File: src/rtl/uart_tx_serializer.sv
// uart_tx_serializer
//   UART transmit serializer fed by the baud generator's one-clk txen pulse.
//   Takes a DATA_W-bit word over valid/ready and sends it LSB first as
//   start(0), data, [even parity], STOP_BITS x stop(1). All outputs are
//   registered; txd only moves on the clk after a txen-sampled edge.
//
//   Optional feature macro: UART_TX_PARITY_EN (adds an even parity bit
//   between the last data bit and the stop bits).
//
// Ports:
//   clk       system clock
//   n_rst     asynchronous active-low reset
//   txen      baud enable, one clk per bit period
//   tx_valid  upstream has a word to send
//   tx_data   word to send, sampled only at handshake
//   tx_ready  word can be accepted this cycle (registered, IDLE only)
//   txd       serial line, idle high
//   busy      frame pending or in progress
//   tx_done   one-clk pulse when the final stop period ends
module uart_tx_serializer #(
    parameter int DATA_W    = 8,
    parameter int STOP_BITS = 1
) (
    input  logic              clk,
    input  logic              n_rst,
    input  logic              txen,
    input  logic              tx_valid,
    input  logic [DATA_W-1:0] tx_data,
    output logic              tx_ready,
    output logic              txd,
    output logic              busy,
    output logic              tx_done
);

    // Anything other than 2 stop bits falls back to 1.
    localparam int STOP_N = (STOP_BITS == 2) ? 2 : 1;
    localparam int CNT_W  = (DATA_W > 1) ? $clog2(DATA_W) : 1;

    typedef enum logic [2:0] {
        IDLE   = 3'd0,
        ARMED  = 3'd1,
        START  = 3'd2,
        DATA   = 3'd3,
        STOP   = 3'd4
`ifdef UART_TX_PARITY_EN
        ,
        PARITY = 3'd5
`endif
    } state_t;

    state_t             state, state_n;
    logic [DATA_W-1:0]  shreg, shreg_n;
    logic [CNT_W-1:0]   bit_cnt, bit_cnt_n;
    logic               stop_cnt, stop_cnt_n;
    logic               txd_n, ready_n, busy_n, done_n;
    logic               accept;
`ifdef UART_TX_PARITY_EN
    logic               par, par_n;
`endif

    assign accept = tx_valid && tx_ready;

    always_ff @(posedge clk or negedge n_rst) begin
        if (!n_rst) begin
            state    <= IDLE;
            shreg    <= '0;
            bit_cnt  <= '0;
            stop_cnt <= 1'b0;
            txd      <= 1'b1;
            tx_ready <= 1'b1;
            busy     <= 1'b0;
            tx_done  <= 1'b0;
`ifdef UART_TX_PARITY_EN
            par      <= 1'b0;
`endif
        end else begin
            state    <= state_n;
            shreg    <= shreg_n;
            bit_cnt  <= bit_cnt_n;
            stop_cnt <= stop_cnt_n;
            txd      <= txd_n;
            tx_ready <= ready_n;
            busy     <= busy_n;
            tx_done  <= done_n;
`ifdef UART_TX_PARITY_EN
            par      <= par_n;
`endif
        end
    end

    always_comb begin
        state_n    = state;
        shreg_n    = shreg;
        bit_cnt_n  = bit_cnt;
        stop_cnt_n = stop_cnt;
        txd_n      = txd;
        ready_n    = 1'b0;
        busy_n     = busy;
        done_n     = 1'b0;
`ifdef UART_TX_PARITY_EN
        par_n      = par;
`endif
        case (state)
            IDLE: begin
                // txen is ignored here; a txen coinciding with accept is
                // not consumed, ARMED waits for the next one. tx_ready is
                // held low for the tx_done cycle since it is computed from
                // the registered state.
                txd_n   = 1'b1;
                busy_n  = 1'b0;
                ready_n = !accept;
                if (accept) begin
                    state_n = ARMED;
                    shreg_n = tx_data;
                    busy_n  = 1'b1;
`ifdef UART_TX_PARITY_EN
                    par_n   = ^tx_data;
`endif
                end
            end
            ARMED: begin
                if (txen) begin
                    state_n = START;
                    txd_n   = 1'b0;
                end
            end
            START: begin
                if (txen) begin
                    state_n   = DATA;
                    txd_n     = shreg[0];
                    bit_cnt_n = '0;
                end
            end
            DATA: begin
                if (txen) begin
                    if (bit_cnt == CNT_W'(DATA_W - 1)) begin
`ifdef UART_TX_PARITY_EN
                        state_n    = PARITY;
                        txd_n      = par;
`else
                        state_n    = STOP;
                        txd_n      = 1'b1;
                        stop_cnt_n = 1'b0;
`endif
                    end else begin
                        // shreg[1] is the bit that lands in shreg[0].
                        shreg_n   = shreg >> 1;
                        txd_n     = shreg[1];
                        bit_cnt_n = bit_cnt + CNT_W'(1);
                    end
                end
            end
`ifdef UART_TX_PARITY_EN
            PARITY: begin
                if (txen) begin
                    state_n    = STOP;
                    txd_n      = 1'b1;
                    stop_cnt_n = 1'b0;
                end
            end
`endif
            STOP: begin
                if (txen) begin
                    if (stop_cnt == 1'(STOP_N - 1)) begin
                        state_n = IDLE;
                        done_n  = 1'b1;
                        busy_n  = 1'b0;
                    end else begin
                        stop_cnt_n = 1'b1;
                    end
                end
            end
            default: begin
                state_n = IDLE;
                txd_n   = 1'b1;
                busy_n  = 1'b0;
            end
        endcase
    end

endmodule

File: config.mk
export PLATFORM = ihp-sg13g2
export DESIGN_NAME = uart_tx_serializer
export DESIGN_NICKNAME = d
export VERILOG_FILES = /design/src/rtl/uart_tx_serializer.sv
export SDC_FILE = /design/constraint.sdc
export NUM_CORES = 1
export LEC_CHECK = 0
export ABC_AREA = 1
export BUFFER_PORTS_ARGS = -buffer_cell sg13g2_buf_2
export CORE_AREA = 25 25 88 91
export DETAILED_ROUTE_END_ITERATION = 10
export DIE_AREA = 0 0 113 116
export PLACE_DENSITY_LB_ADDON = 0.3
export SLEW_MARGIN = 20
export SYNTH_ARGS = -nofsm -noshare
export SYNTH_HDL_FRONTEND = slang
export SYNTH_SLANG_ARGS = --single-unit
File: constraint.sdc
create_clock -name clk -period 0.9 [get_ports clk]
set_input_delay 0.18 -clock clk [delete_from_list [all_inputs] [get_ports clk]]
set_output_delay 0.18 -clock clk [all_outputs]
set_load 0.05 [all_outputs]
Yosys cells after proc, flatten, opt, wreduce, memory -nomap -nowiden
Cells that the tools add are included.

storage, ports and cells
  register bits = 19
  input bits = 12
  output and inout bits = 4
  word-level logic and storage cells = 71

cells by class
  add/subtract/negate cells = 1
  equality and inequality tests = 13
  multiplexer cells = 34
  bitwise operators = 2
  reductions and logical operators = 13

operators with widths
  kind                   number
  $mux W3                10
  $mux W8                3
  $ne A2 B2 Y1 const B   8
  $pmux W8 S2            1
  $reduce_and A4 Y1      4
  $mux W1                15
  $pmux W3 S5            1
  $reduce_and A7 Y1      1
  $eq A3 B2 Y1 const B   2
  $eq A3 B3 Y1 const B   2
  $pmux W3 S2            1
  $reduce_bool A2 Y1     3
  $pmux W1 S4            1
  $add A3 B1 Y3 const B  1
  $eq A3 B1 Y1 const B   1
  $logic_not A3 Y1       1
  $pmux W1 S3            1
  $reduce_and A3 Y1      1
  $reduce_or A3 Y1       1
  $not A1 Y1             2
  $pmux W1 S2            1
  $logic_and A1 B1 Y1    1
  $logic_not A1 Y1       1

Depth between registers and ports, before layout
Gate-level depths: netlist (run 1).

  depth in word-level cells = 4
  depth in mapped cells = 9
  mapped depth without buffers = 7

Least setup slack after synthesis (run 1)
OpenSTA, ideal clock, no wires.

  path kind = register to register
  start = register tx_ready
  end = register shreg[0]
  library setup time = 0.127 ns
  data arrival time = 0.789 ns
  required time = 0.773 ns
  setup slack = -0.016 ns
  cell stages (with the launch flop) = 8
  buffers on the path = 1
  clock period less this slack = 0.916 ns
  cells stage by stage = dfrbpq_1 > inv_2 > nand2_1 > nor2b_2 > nor2_2 > nand2_2 > buf_8 > o21ai_1

between the ends
  longest elaborated chain between the ends = 3

ends and longest elaborated chain
  item                         line  source
  start: declaration           29    output logic tx_ready,
  start signal: assignment     82    tx_ready <= ready_n;
  $logic_and A1 B1 Y1          61    assign accept = tx_valid && tx_ready;
  $ne A2 B2 Y1 (no line)       -
  $reduce_and A4 Y1 (no line)  -
  end signal: assignment       78    shreg <= shreg_n;
  end: declaration             52    logic [DATA_W-1:0] shreg, shreg_n;

Every way passes these cells.
A chain may end at the register's enable or synchronous reset.

Worst setup path after layout (run 1)
  start = register state[1]
  end = register shreg[2]

between the ends
  longest elaborated chain between the ends = 3
  elaborated cells on any way between the ends = 8
  classes of those cells = eq/ne: 4; mux: 1; reduce/logical: 3

ends and longest elaborated chain
  item                                                          line  source
  start: declaration                                            51    state_t state, state_n;
  start signal: assignment                                      77    state <= state_n;
  $eq A3 B2 Y1 or $logic_not A3 Y1 (tied branches)              103   case (state)
  $ne A2 B2 Y1 (no line) or $reduce_bool A2 Y1 (tied branches)  -
  $reduce_and A4 Y1 (no line)                                   -

Several ways; a longest one is shown, not always the timed one.

==> metrics.md, run 1 <==
| Metric | Value |
|---|---|
| Status | finished with violations |
| Failing checks | setup timing |
| Layout Nets | 181 |
| Pre-CTS WS | -0.0305 ns |
| Core footprint | 0.00401 mm^2 |
| Hpwl dp | 2.61 mm |
| Synth top area share | about half |
| Net Sw Frac | 34.0% |
| Row count | 17 |
| Startpoint Class | flop |
| Worst-Skew Late Latency | 0.19 ns |
| Vias in the first global route | 930 |
| Final period util | 105% |
| Largest family of logic cells by synthesized area | simple AND/OR/NAND/NOR gates |
| Placed cell count | 152 |
| Dpl cell area | ~0.0021 mm^2 |
| #FFs+latches synth | 18 |
| TritonCTS Sinks | 18 |
| Largest net degree at the start of global routing | 9 |
| Synth Cell Area | roughly 0.0018 mm^2 |
| Clk root buf | buf_2 |
| CTS tree | built |
| Sequential Power Share | 47.1% |
| Vias | 987 |
| Worst slew pin tran | 0.161 ns |
| Post-route ant nets | 0 |
| Synthesized Nets | 131 |
| WP data arrival | 1.00 ns |
| Grt total ovfl | 0 |
| Drt via density | 5.84 |
| DIE WIDTH | 113 um |
| Compound-Gate Fraction of Synth Area | 13.9% |
| Syn avg cell area | 14.9 um^2 |
| Post-layout power | roughly 3.8 mW |
| DRT Wirelength | ~3.7 mm |
| Max Clock Freq | 1060 MHz |
| Post-Synthesis Cells | 119 |
| Initial DRC count | 88 |
| Sequential area share after synthesis | 49.8% |
| Worst hold path type | input pin to asynchronous set/reset pin |
| Leading area contributor after synthesis | dfrbpq_1 |
| Max Root-Sink Buffers | 2 |
| CP required | 0.96 ns |
| Skew final | 0.0137 ns |
| Comb power frac | 45.2% |
| R2R depth | 7 |
| Cell with the most instances after synthesis | nand2_1 |
| CTS buffer count | 5 |
| Leakage power | between 100 and 150 nW |
| Post-synthesis mux area share | 0% |
| Max-fanout violation count | 0 |
| Total Routing Usage GR | 3.91% |
| Yosys warnings | 1 |
| Starting density of the core | 44.1% |
| Internal | between 2 and 3 mW |
| Max cap viols | 0 |
| First-pass GRT wire length | 5.53 mm |
| RSZ-0062 raised after global routing | yes |
| Slew Limit Fails | 0 |
| Final setup vio count | 13 |
| Largest stage delay, worst path | approximately 0.23 ns |
| Fin. Hold Viols | 0 |
| Minimum clock period | 0.941 ns |
| GP Congestion | around 0.47 |
| CP Capture Type | flop |
| H-tree levels | 2 |
| Post-layout util | 56.7% |
| Worst R2R Setup Slack | -0.04 ns |
| Antenna cells | 0 |
| Layout cell share with drive strength beyond 1 | 36.7% |
| Buffers on Ports | 15 |
| Well Taps | 0 |
| Critical path type | flop to flop |
| XOR/XNOR Fraction of Synth Area | 0% |
| Die Y | ~120 um |
| Top cells by area, synth | dfrbpq_1, o21ai_1, nand2_1 |
| Slew HR | slightly above 90% |
| Hold-fix buffers, CTS | 0 |
| Peak supply drop | 9.22 mV |
| DR WL/cell | 22.1 um |
| Switch Pwr | 1.30 mW |
| Non-Filler Cell Area, Final | 0.00227 mm^2 |
| CP max FO | 7 |
| Top Ports | 16 |
| Clock-pin slew on the worst setup and hold paths | 0.06 ns |
| Post-synth top cells | nand2_1, o21ai_1, dfrbpq_1 |
| Hold slack | 0.174 ns |
| TNS Setup | -0.243 ns |
| CP max stage cell | dfrbpq_2 |
| CP cell instances | nand2_2 > nor2_2 > nand2_2 > nand2_2 > nand2_2 > buf_8 > o21ai_1 |
| Initial antenna violation count | 0 |
| Clock share of power | between 7 and 8% |
| DRC violation count after routing | 0 |
| Top FF cell, synth | dfrbpq_1 |
| Post-synthesis simple-gate area fraction | 29.6% |
| Worst Slack Setup Final | -0.0409 ns |
| Worst path most repeated cell | nand2_2 |
| Non-Filler Instances | 169 |
| First-pass iteration count of the detailed router | 4 |
| Full die area | 0.0131 mm^2 |
| Area grow syn2layout | 28.5% |
| Post-synth cell types | 19 |
| Power per Cell Area | roughly 1700 mW/mm^2 |
what timing repair did:
item | CTS | global route
endpoints found under the setup margin | 13 | 14
pin swaps | 2 | 23
setup buffers | 1 | 12
resized for setup | 5 | 19
final timing paths:
path	startpoint	end
worst max-delay path	state[1]	shreg[2]
worst min-delay path	n_rst	shreg[0]
worst max register to register	state[1]	shreg[2]
worst min register to register	shreg[4]	shreg[4]
max in group asynchronous	n_rst	tx_done
min in group clk	tx_data[7]	shreg[7]
power by group through the flow:
stage	Clock (mW)	Sequential (mW)	Combinational [mW]
finish	0.296	1.80	1.72
global route	0.339	1.82	1.90
CTS	0.306	1.77	1.48
detailed placement	0	1.78	1.44
global placement	0	1.76	1.41
floorplan	0	1.77	0.944
worst max-delay path, delay by kind of cell, from the launching register on:
| family | cells | cell delay, ns |
|---|---|---|
| DFF | 1 | 0.23 |
| buffers and inverters | 1 | 0.11 |
| and+or+nand+nor | 5 | 0.37 |
| AOI/OAI and AO/OA | 1 | 0.10 |
logic make-up (layout without fill, tap and decap cells):
family          count (synthesis)  in the layout
flops                          18             18
compound gates                 27             27
simple gates                   61             61
buf+inv                        13             63
cell type report:
cell class                 count  area (um^2)
clock buffer                   5         45.4
multi-input combinational     88          835
fill                         225         1740
inverter                       9         56.2
clock inverter                 2         10.9
timing repair buffer          47          434
sequential                    18          893
layer usage:
metal   share of wire (%)  up-vias  wire length (um)  track usage, %
Metal1                  -      504                 -               -
Metal2                 57      435              2130            9.99
Metal3                 38       46              1400            5.80
Metal4                5.0        2               187           0.281
Metal5               0.35        -                13               0
flip-flops by register name, summed over array words and instances (netlist names):
register	count
state	3
tx_ready	1
tx_done	1
shreg	8
bit_cnt	3
txd	1
busy	1
layout by cell type (no fill, tap or decap):
cell type / count
a21oi_2: 3
a21oi_1: 3
buf_4: 1
nor2_2: 9
and2_1: 1
nand2b_1: 7
buf_1: 23
inv_4: 1
nand2_2: 9
buf_2: 25
inv_1: 9
dfrbpq_2: 6
dfrbpq_1: 12
a22oi_1: 1
nand3_1: 10
nor3_2: 2
nor2_1: 3
o21ai_1: 20
nor2b_1: 1
buf_8: 3
nor2b_2: 2
nand2_1: 17
inv_2: 1
Note: power is estimated with default switching activity, not from simulation.
==> run 2, diff against run 1 <==
--- a/config.mk
+++ b/config.mk
@@ -9,5 +9,7 @@
 export BUFFER_PORTS_ARGS = -buffer_cell sg13g2_buf_2
-export CORE_AREA = 25 25 88 91
+export CELL_PAD_IN_SITES_DETAIL_PLACEMENT = 0
+export CELL_PAD_IN_SITES_GLOBAL_PLACEMENT = 2
+export CORE_MARGIN = 25
+export CORE_UTILIZATION = 32
 export DETAILED_ROUTE_END_ITERATION = 10
-export DIE_AREA = 0 0 113 116
 export PLACE_DENSITY_LB_ADDON = 0.3
==> constraint.sdc (replaced) <==
create_clock -name clk -period 0.9 [get_ports clk]
set_input_delay 0.09 -clock clk [delete_from_list [all_inputs] [get_ports clk]]
set_output_delay 0.09 -clock clk [all_outputs]
set_load 0.05 [all_outputs]
==> run 2 against run 1 <==
Net effect:
- clock power increased by 35%
- flip-flop and latch count unchanged
- critical path depth unchanged
- fmax increased by 2.0%
- die area increased by 18%
- via count decreased by 4.4%
- first-iteration DRC count decreased by 50%
- global-route usage decreased by 0.67 points
- the run still ends with setup timing unresolved
- sequential power about the same
- clock skew decreased by 0.012 ns
- combinational power about the same
==> metrics.md, run 2 (synthesis gave the netlist of run 1 again) <==
| Metric | Value |
|---|---|
| Status | finished with violations |
| Failing checks | setup timing |
| Total Routing Usage GR | 3.24% |
| Critical path origin | state[1] |
| Grt total ovfl | 0 |
| Initial DRC count | 44 |
| Switch Pwr | ~1.3 mW |
| Post-route ant nets | 0 |
| RSZ-0062 raised after global routing | yes |
| Initial antenna violation count | 0 |
| Multi-input combinational cell area | 835 um^2 |
| Pre-CTS WS | -0.0318 ns |
| Fillers | 350 |
| Max Clock Freq | 1080 MHz |
| TritonCTS Sinks | 18 |
| H-tree levels | 2 |
| Net Sw Frac | 32.7% |
| Final period util | 102% |
| Buffers on Ports | 15 |
| Fin. Hold Viols | 0 |
| Antenna cells | 0 |
| Beginning of the worst hold path | tx_data[7] |
| CP cell instances | nand2_2 > nor2_2 > nand2_2 > nand2_2 > nand2_2 > buf_8 > o21ai_1 |
| CP max stage cell | dfrbpq_2 |
| Vias | 944 |
| Worst R2R Setup Slack | -0.02 ns |
| Top Ports | 16 |
| First-pass iteration count of the detailed router | 4 |
| Core footprint | 0.00527 mm^2 |
| Full die area | 0.0155 mm^2 |
| Slew Limit Fails | 0 |
| Critical path type | flop to flop |
| Well Taps | 0 |
| Most frequent cells in the layout | buf_1, o21ai_1, buf_2 |
| Hold slack | 0.0951 ns |
| Skew final | 0.00166 ns |
| DIE WIDTH | 124 um |
| Row count | 19 |
| CTS buffer count | 5 |
| Startpoint Class | flop |
| Power per Cell Area | 1640 mW/mm^2 |
| Max Root-Sink Buffers | 2 |
| Area grow syn2layout | 33.9% |
| CP Capture Type | flop |
| Register area | 887 um^2 |
| Worst slew pin tran | around 0.15 ns |
| Minimum clock period | approximately 0.92 ns |
| Final setup vio count | 3 |
| Largest net degree at the start of global routing | 9 |
| DR WL/cell | 20.1 um |
| Starting density of the core | 33.5% |
| Worst path most repeated cell | nand2_2 |
| Reg2reg end | shreg[1] |
| R2R depth | 7 |
| DRT Wirelength | about 3.6 mm |
| First-pass GRT wire length | 5.64 mm |
| Comb power frac | between 40 and 50% |
| Max cap viols | 0 |
| Hold-fix buffers, CTS | 0 |
| Peak supply drop | slightly below 10 mV |
| Largest Register | shreg |
| Clock share of power | 10.3% |
| Internal | 2.62 mW |
| Clock-pin slew on the worst setup and hold paths | 0.04 ns |
| Clk root buf | buf_4 |
| Worst-Skew Late Latency | 0.18 ns |
| Vias in the first global route | 984 |
| Die Y | approximately 120 um |
| CP required | 0.95 ns |
| Worst Slack Setup Final | -0.0222 ns |
| CP max FO | 8 |
| Post-layout power | ~3.9 mW |
| Slew HR | a little over nine tenths |
| WP data arrival | around 0.97 ns |
| Largest stage delay, worst path | ~0.22 ns |
| Leakage power | ~190 nW |
| Top Registers | shreg x8, bit_cnt x3, state x3 |
| Commonest non-fill, non-tap cell in the layout | buf_1 |
| Drt via density | 5.30 |
| Worst flop-to-flop path startpoint | state[1] |
| Max-fanout violation count | 0 |
| Max reg flops | 8 |
| Worst hold path type | input pin to flop |
| Sequential Power Share | a little under half |
| Layout Nets | 190 |
| Hpwl dp | 2.68 mm |
| CP endpoint | shreg[1] |
| CTS tree | built |
| DRC violation count after routing | 0 |
| GP Congestion | 0.464 |
| Layout cell share with drive strength beyond 1 | a little over a third |
==> run 2: power by group through the flow <==
stage | Combinational (mW) | Clock [mW] | Sequential (mW)
3_5_place_dp | 1.51 | 0 | 1.77
2_1_floorplan | 0.944 | 0 | 1.77
6_report | 1.71 | 0.400 | 1.77
3_3_place_gp | 1.50 | 0 | 1.77
5_1_grt | 1.91 | 0.443 | 1.80
4_1_cts | 1.56 | 0.411 | 1.77
==> run 2: worst min path at each step <==
| stage | end | slack, ns | cells past startpoint |
|---|---|---|---|
| final | shreg[7] | 0.1 | 3 |
| after global routing | shreg[7] | 0.09 | 3 |
| after CTS | shreg[7] | 0.09 | 3 |
| after detailed placement | shreg[7] | 0.28 | 3 |
| after global placement | shreg[7] | 0.27 | 3 |
| after floorplan | bit_cnt[0] | 0.19 | 0 |
==> run 2: what timing repair did <==
item / 4_1_cts / 5_1_grt
hold endpoints to repair: 0 / 0
resized for setup: 5 / 19
setup endpoints to repair: 14 / 15
pin swaps: 1 / 18
setup buffers: 2 / 9
==> run 2: cell type report <==
class	instances	share of cell area, %
flip-flops and latches	18	37.4
clock buffers	5	3.06
clock inverters	2	0.459
inverters	9	2.45
repair buffers	56	21.4
multi-input cells	88	35.2
==> run 2: metal layers <==
| metal | wire [um] | global-route usage, % | vias up |
|---|---|---|---|
| Metal3 | 1450 | 4.92 | 8 |
| Metal2 | 2060 | 8.43 | 414 |
| Metal5 | 0 | 0 | - |
| Metal4 | 60 | 0 | 0 |
| Metal1 | - | - | 522 |
==> run 2: stage by stage <==
stage,utilization [%],TNS [ns],cell area (um^2),std cells
after detailed placement,40.4,-0.190,2130,161
final,44.9,-0.0343,2370,178
after floorplan,-,0,1770,119
after global placement,40.4,-0.204,2130,161
after global routing,44.9,-0.777,2370,178
after CTS,42.5,-0.00360,2240,170
==> run 2: critical path: cells and delay by family (launching register included) <==
family                 cells  cell delay, ns
and+or+nand+nor            5            0.36
buffers and inverters      1            0.10
DFF                        1            0.22
AOI/OAI and AO/OA          1            0.09
==> run 3, diff against run 2 <==
--- a/config.mk
+++ b/config.mk
@@ -11,3 +11,3 @@
 export CELL_PAD_IN_SITES_GLOBAL_PLACEMENT = 2
-export CORE_MARGIN = 25
+export CORE_MARGIN = 20
 export CORE_UTILIZATION = 32
==> constraint.sdc (replaced) <==
create_clock -name clk -period 0.9 [get_ports clk]
set_input_delay 0.135 -clock clk [delete_from_list [all_inputs] [get_ports clk]]
set_output_delay 0.135 -clock clk [all_outputs]
set_load 0.05 [all_outputs]
==> run 3 against run 2 <==
Net effect:
- the flow now finishes without violations
- largest cell class unchanged
- first-iteration DRC count down 9.1%
- power is 5.7% lower
- fmax is 3.5% higher
- global-route usage increased by 0.48 points
- critical endpoint is now shreg[7]
==> metrics.md, run 3 (synthesis gave the netlist of run 1 again) <==
| Metric | Value |
|---|---|
| Starting density of the core | about a third |
| Delay-heaviest family, CP | simple AND/OR/NAND/NOR gates |
| Slew Limit Fails | 0 |
| Max Root-Sink Buffers | 2 |
| DIE WIDTH | 114 um |
| Worst R2R Setup Slack | 0.009 ns |
| Row count | 18 |
| Slew HR | 94.1% |
| Post-layout util | between 40% and 50% |
| Drt via density | 5.50 |
| RSZ-0062 raised after global routing | yes |
| Non-Filler Instances | 166 |
| Most frequent cells in the layout | buf_1, nand2_1, o21ai_1 |
| Post-layout power | approximately 3.7 mW |
| Clk root buf | buf_4 |
| Fillers | 328 |
| Leakage power | 185 nW |
| Minimum clock period | 0.891 ns |
| Max cap viols | 0 |
| WP data arrival | 0.95 ns |
| CP bufs+invs | 1 |
| First-pass iteration count of the detailed router | 4 |
| Grt Metal3 use | 6.22% |
| Hold-fix buffers, CTS | 0 |
| GP Congestion | ~0.48 |
| Largest net degree at the start of global routing | 9 |
| Fin. Hold Viols | 0 |
| Worst-Skew Late Latency | approximately 0.19 ns |
| Skew final | 0.00334 ns |
| Largest Register | shreg |
| Clock-pin slew on the worst setup and hold paths | 0.04 ns |
| Worst hold path type | input pin to flop |
| Critical path origin | state[0] |
| Largest stage delay, worst path | approximately 0.22 ns |
| CTS tree | built |
| Multi-input combinational cell area | ~800 um^2 |
| CP Capture Type | flop |
| Layout Nets | 178 |
| Placed cell count | 152 |
| Worst flop-to-flop path startpoint | state[0] |
| GRT busiest layer | Metal2 |
| Max reg flops | 8 |
| Vias in the first global route | roughly 890 |
| Max Clock Freq | approximately 1100 MHz |
| Post-route ant nets | 0 |
| TritonCTS Sinks | 18 |
| First-pass GRT wire length | between 5 and 6 mm |
| Commonest non-fill, non-tap cell in the layout | buf_1 |
| H-tree levels | 2 |
| CTS buffer count | 5 |
| Routing usage on Metal2 | 8.97% |
| Max-fanout violation count | 0 |
| Worst slew pin tran | 0.149 ns |
| Status | complete, no violations |
| Buffers on Ports | 15 |
| DRC violation count after routing | 0 |
| Grt total ovfl | 0 |
| Die Y | 114 um |
| Hpwl dp | 2.49 mm |
| Startpoint Class | flop |
| Area grow syn2layout | 25.9% |
| Final period util | 99.0% |
| R2R depth | 7 |
| Top Ports | 16 |
| DRT Wirelength | 3.30 mm |
| Power per Cell Area | 1640 mW/mm^2 |
| Beginning of the worst hold path | tx_data[7] |
| Hold path depth | 3 |
| Peak supply drop | ~5.8 mV |
| Initial antenna violation count | 0 |
| CP max FO | 8 |
| Metal4 GRT Util | 0% |
| Top Registers | shreg x8, bit_cnt x3, state x3 |
| Well Taps | 0 |
| Min-Delay Endpoint | shreg[7] |
| Worst path most repeated cell | nand2_2 |
| Vias | a little over 900 |
| CP required | 0.95 ns |
| Layout cell share with drive strength beyond 1 | 30.1% |
| Reg2reg end | shreg[7] |
| Antenna cells | 0 |
| Core footprint | 0.00503 mm^2 |
| Full die area | 0.0131 mm^2 |
| CP max stage cell | dfrbpq_2 |
| CP cell instances | nand2_2 > nor2_2 > nand2_2 > nand2_2 > nand2_2 > buf_4 > o21ai_1 |
| Final setup vio count | 0 |
| Critical path type | flop to flop |
| Register area | 887 um^2 |
| DR WL/cell | 19.9 um |
| Initial DRC count | 40 |
| Total Routing Usage GR | 3.72% |
## run 3: worst max-delay path by stage
| stage | endpoint | slack (ns) | depth (start not counted) |
|---|---|---|---|
| after floorplan | shreg[0] | 0.005 | 7 |
| after global placement | shreg[3] | -0.02 | 8 |
| after detailed placement | shreg[7] | -0.02 | 8 |
| after CTS | shreg[7] | 0.005 | 8 |
| after global routing | state[1] | -0.08 | 7 |
| final | shreg[7] | 0.009 | 7 |
## run 3: layout make-up
| type | instances | share of cell area [%] |
|---|---|---|
| repair buffers | 44 | 18.1 |
| multi-input cells | 88 | 35.8 |
| clock buffers | 5 | 3.26 |
| clock inverters | 2 | 0.489 |
| flip-flops and latches | 18 | 39.8 |
| inverters | 9 | 2.52 |
## run 3: worst reg2reg max path, stage delays in order (launching register included)
cell	delay (ns)
dfrbpq_2	0.22
nand2_2	0.08
nor2_2	0.09
nand2_2	0.07
nand2_2	0.04
nand2_2	0.07
buf_4	0.10
o21ai_1	0.10
## run 3: power breakdown
| part | switching [mW] | internal, mW | total [mW] |
|---|---|---|---|
| Clock | 0.185 | 0.211 | 0.396 |
| Sequential | 0.146 | 1.62 | 1.76 |
| Combinational | 0.847 | 0.657 | 1.50 |
| Total | 1.18 | 2.49 | 3.66 |
## run 3: what timing repair did
action | in CTS | in global routing
hold endpoints to repair | 0 | 0
endpoints found under the setup margin | 12 | 13
gates resized for setup | 4 | 9
setup buffers | 0 | 7
pin swaps | 0 | 12
## run 3: routing by layer
metal	part of all wire [%]	up-vias	wire length (um)
Metal4	1.8	0	59
Metal2	55	397	1810
Metal5	0	-	0
Metal3	43	16	1430
Metal1	-	500	-
## run 3: per-stage QoR
| stage | setup TNS, ns | instance area (um^2) | worst slack (ns) | hold slack (ns) |
|---|---|---|---|---|
| floorplan | 0 | 1770 | 0.00522 | 0.232 |
| global placement | -0.0990 | 2040 | -0.0158 | 0.281 |
| detailed placement | -0.141 | 2040 | -0.0206 | 0.283 |
| CTS | 0 | 2130 | 0.00474 | 0.135 |
| global route | -0.747 | 2230 | -0.0824 | 0.130 |
| finish | 0 | 2230 | 0.00884 | 0.135 |
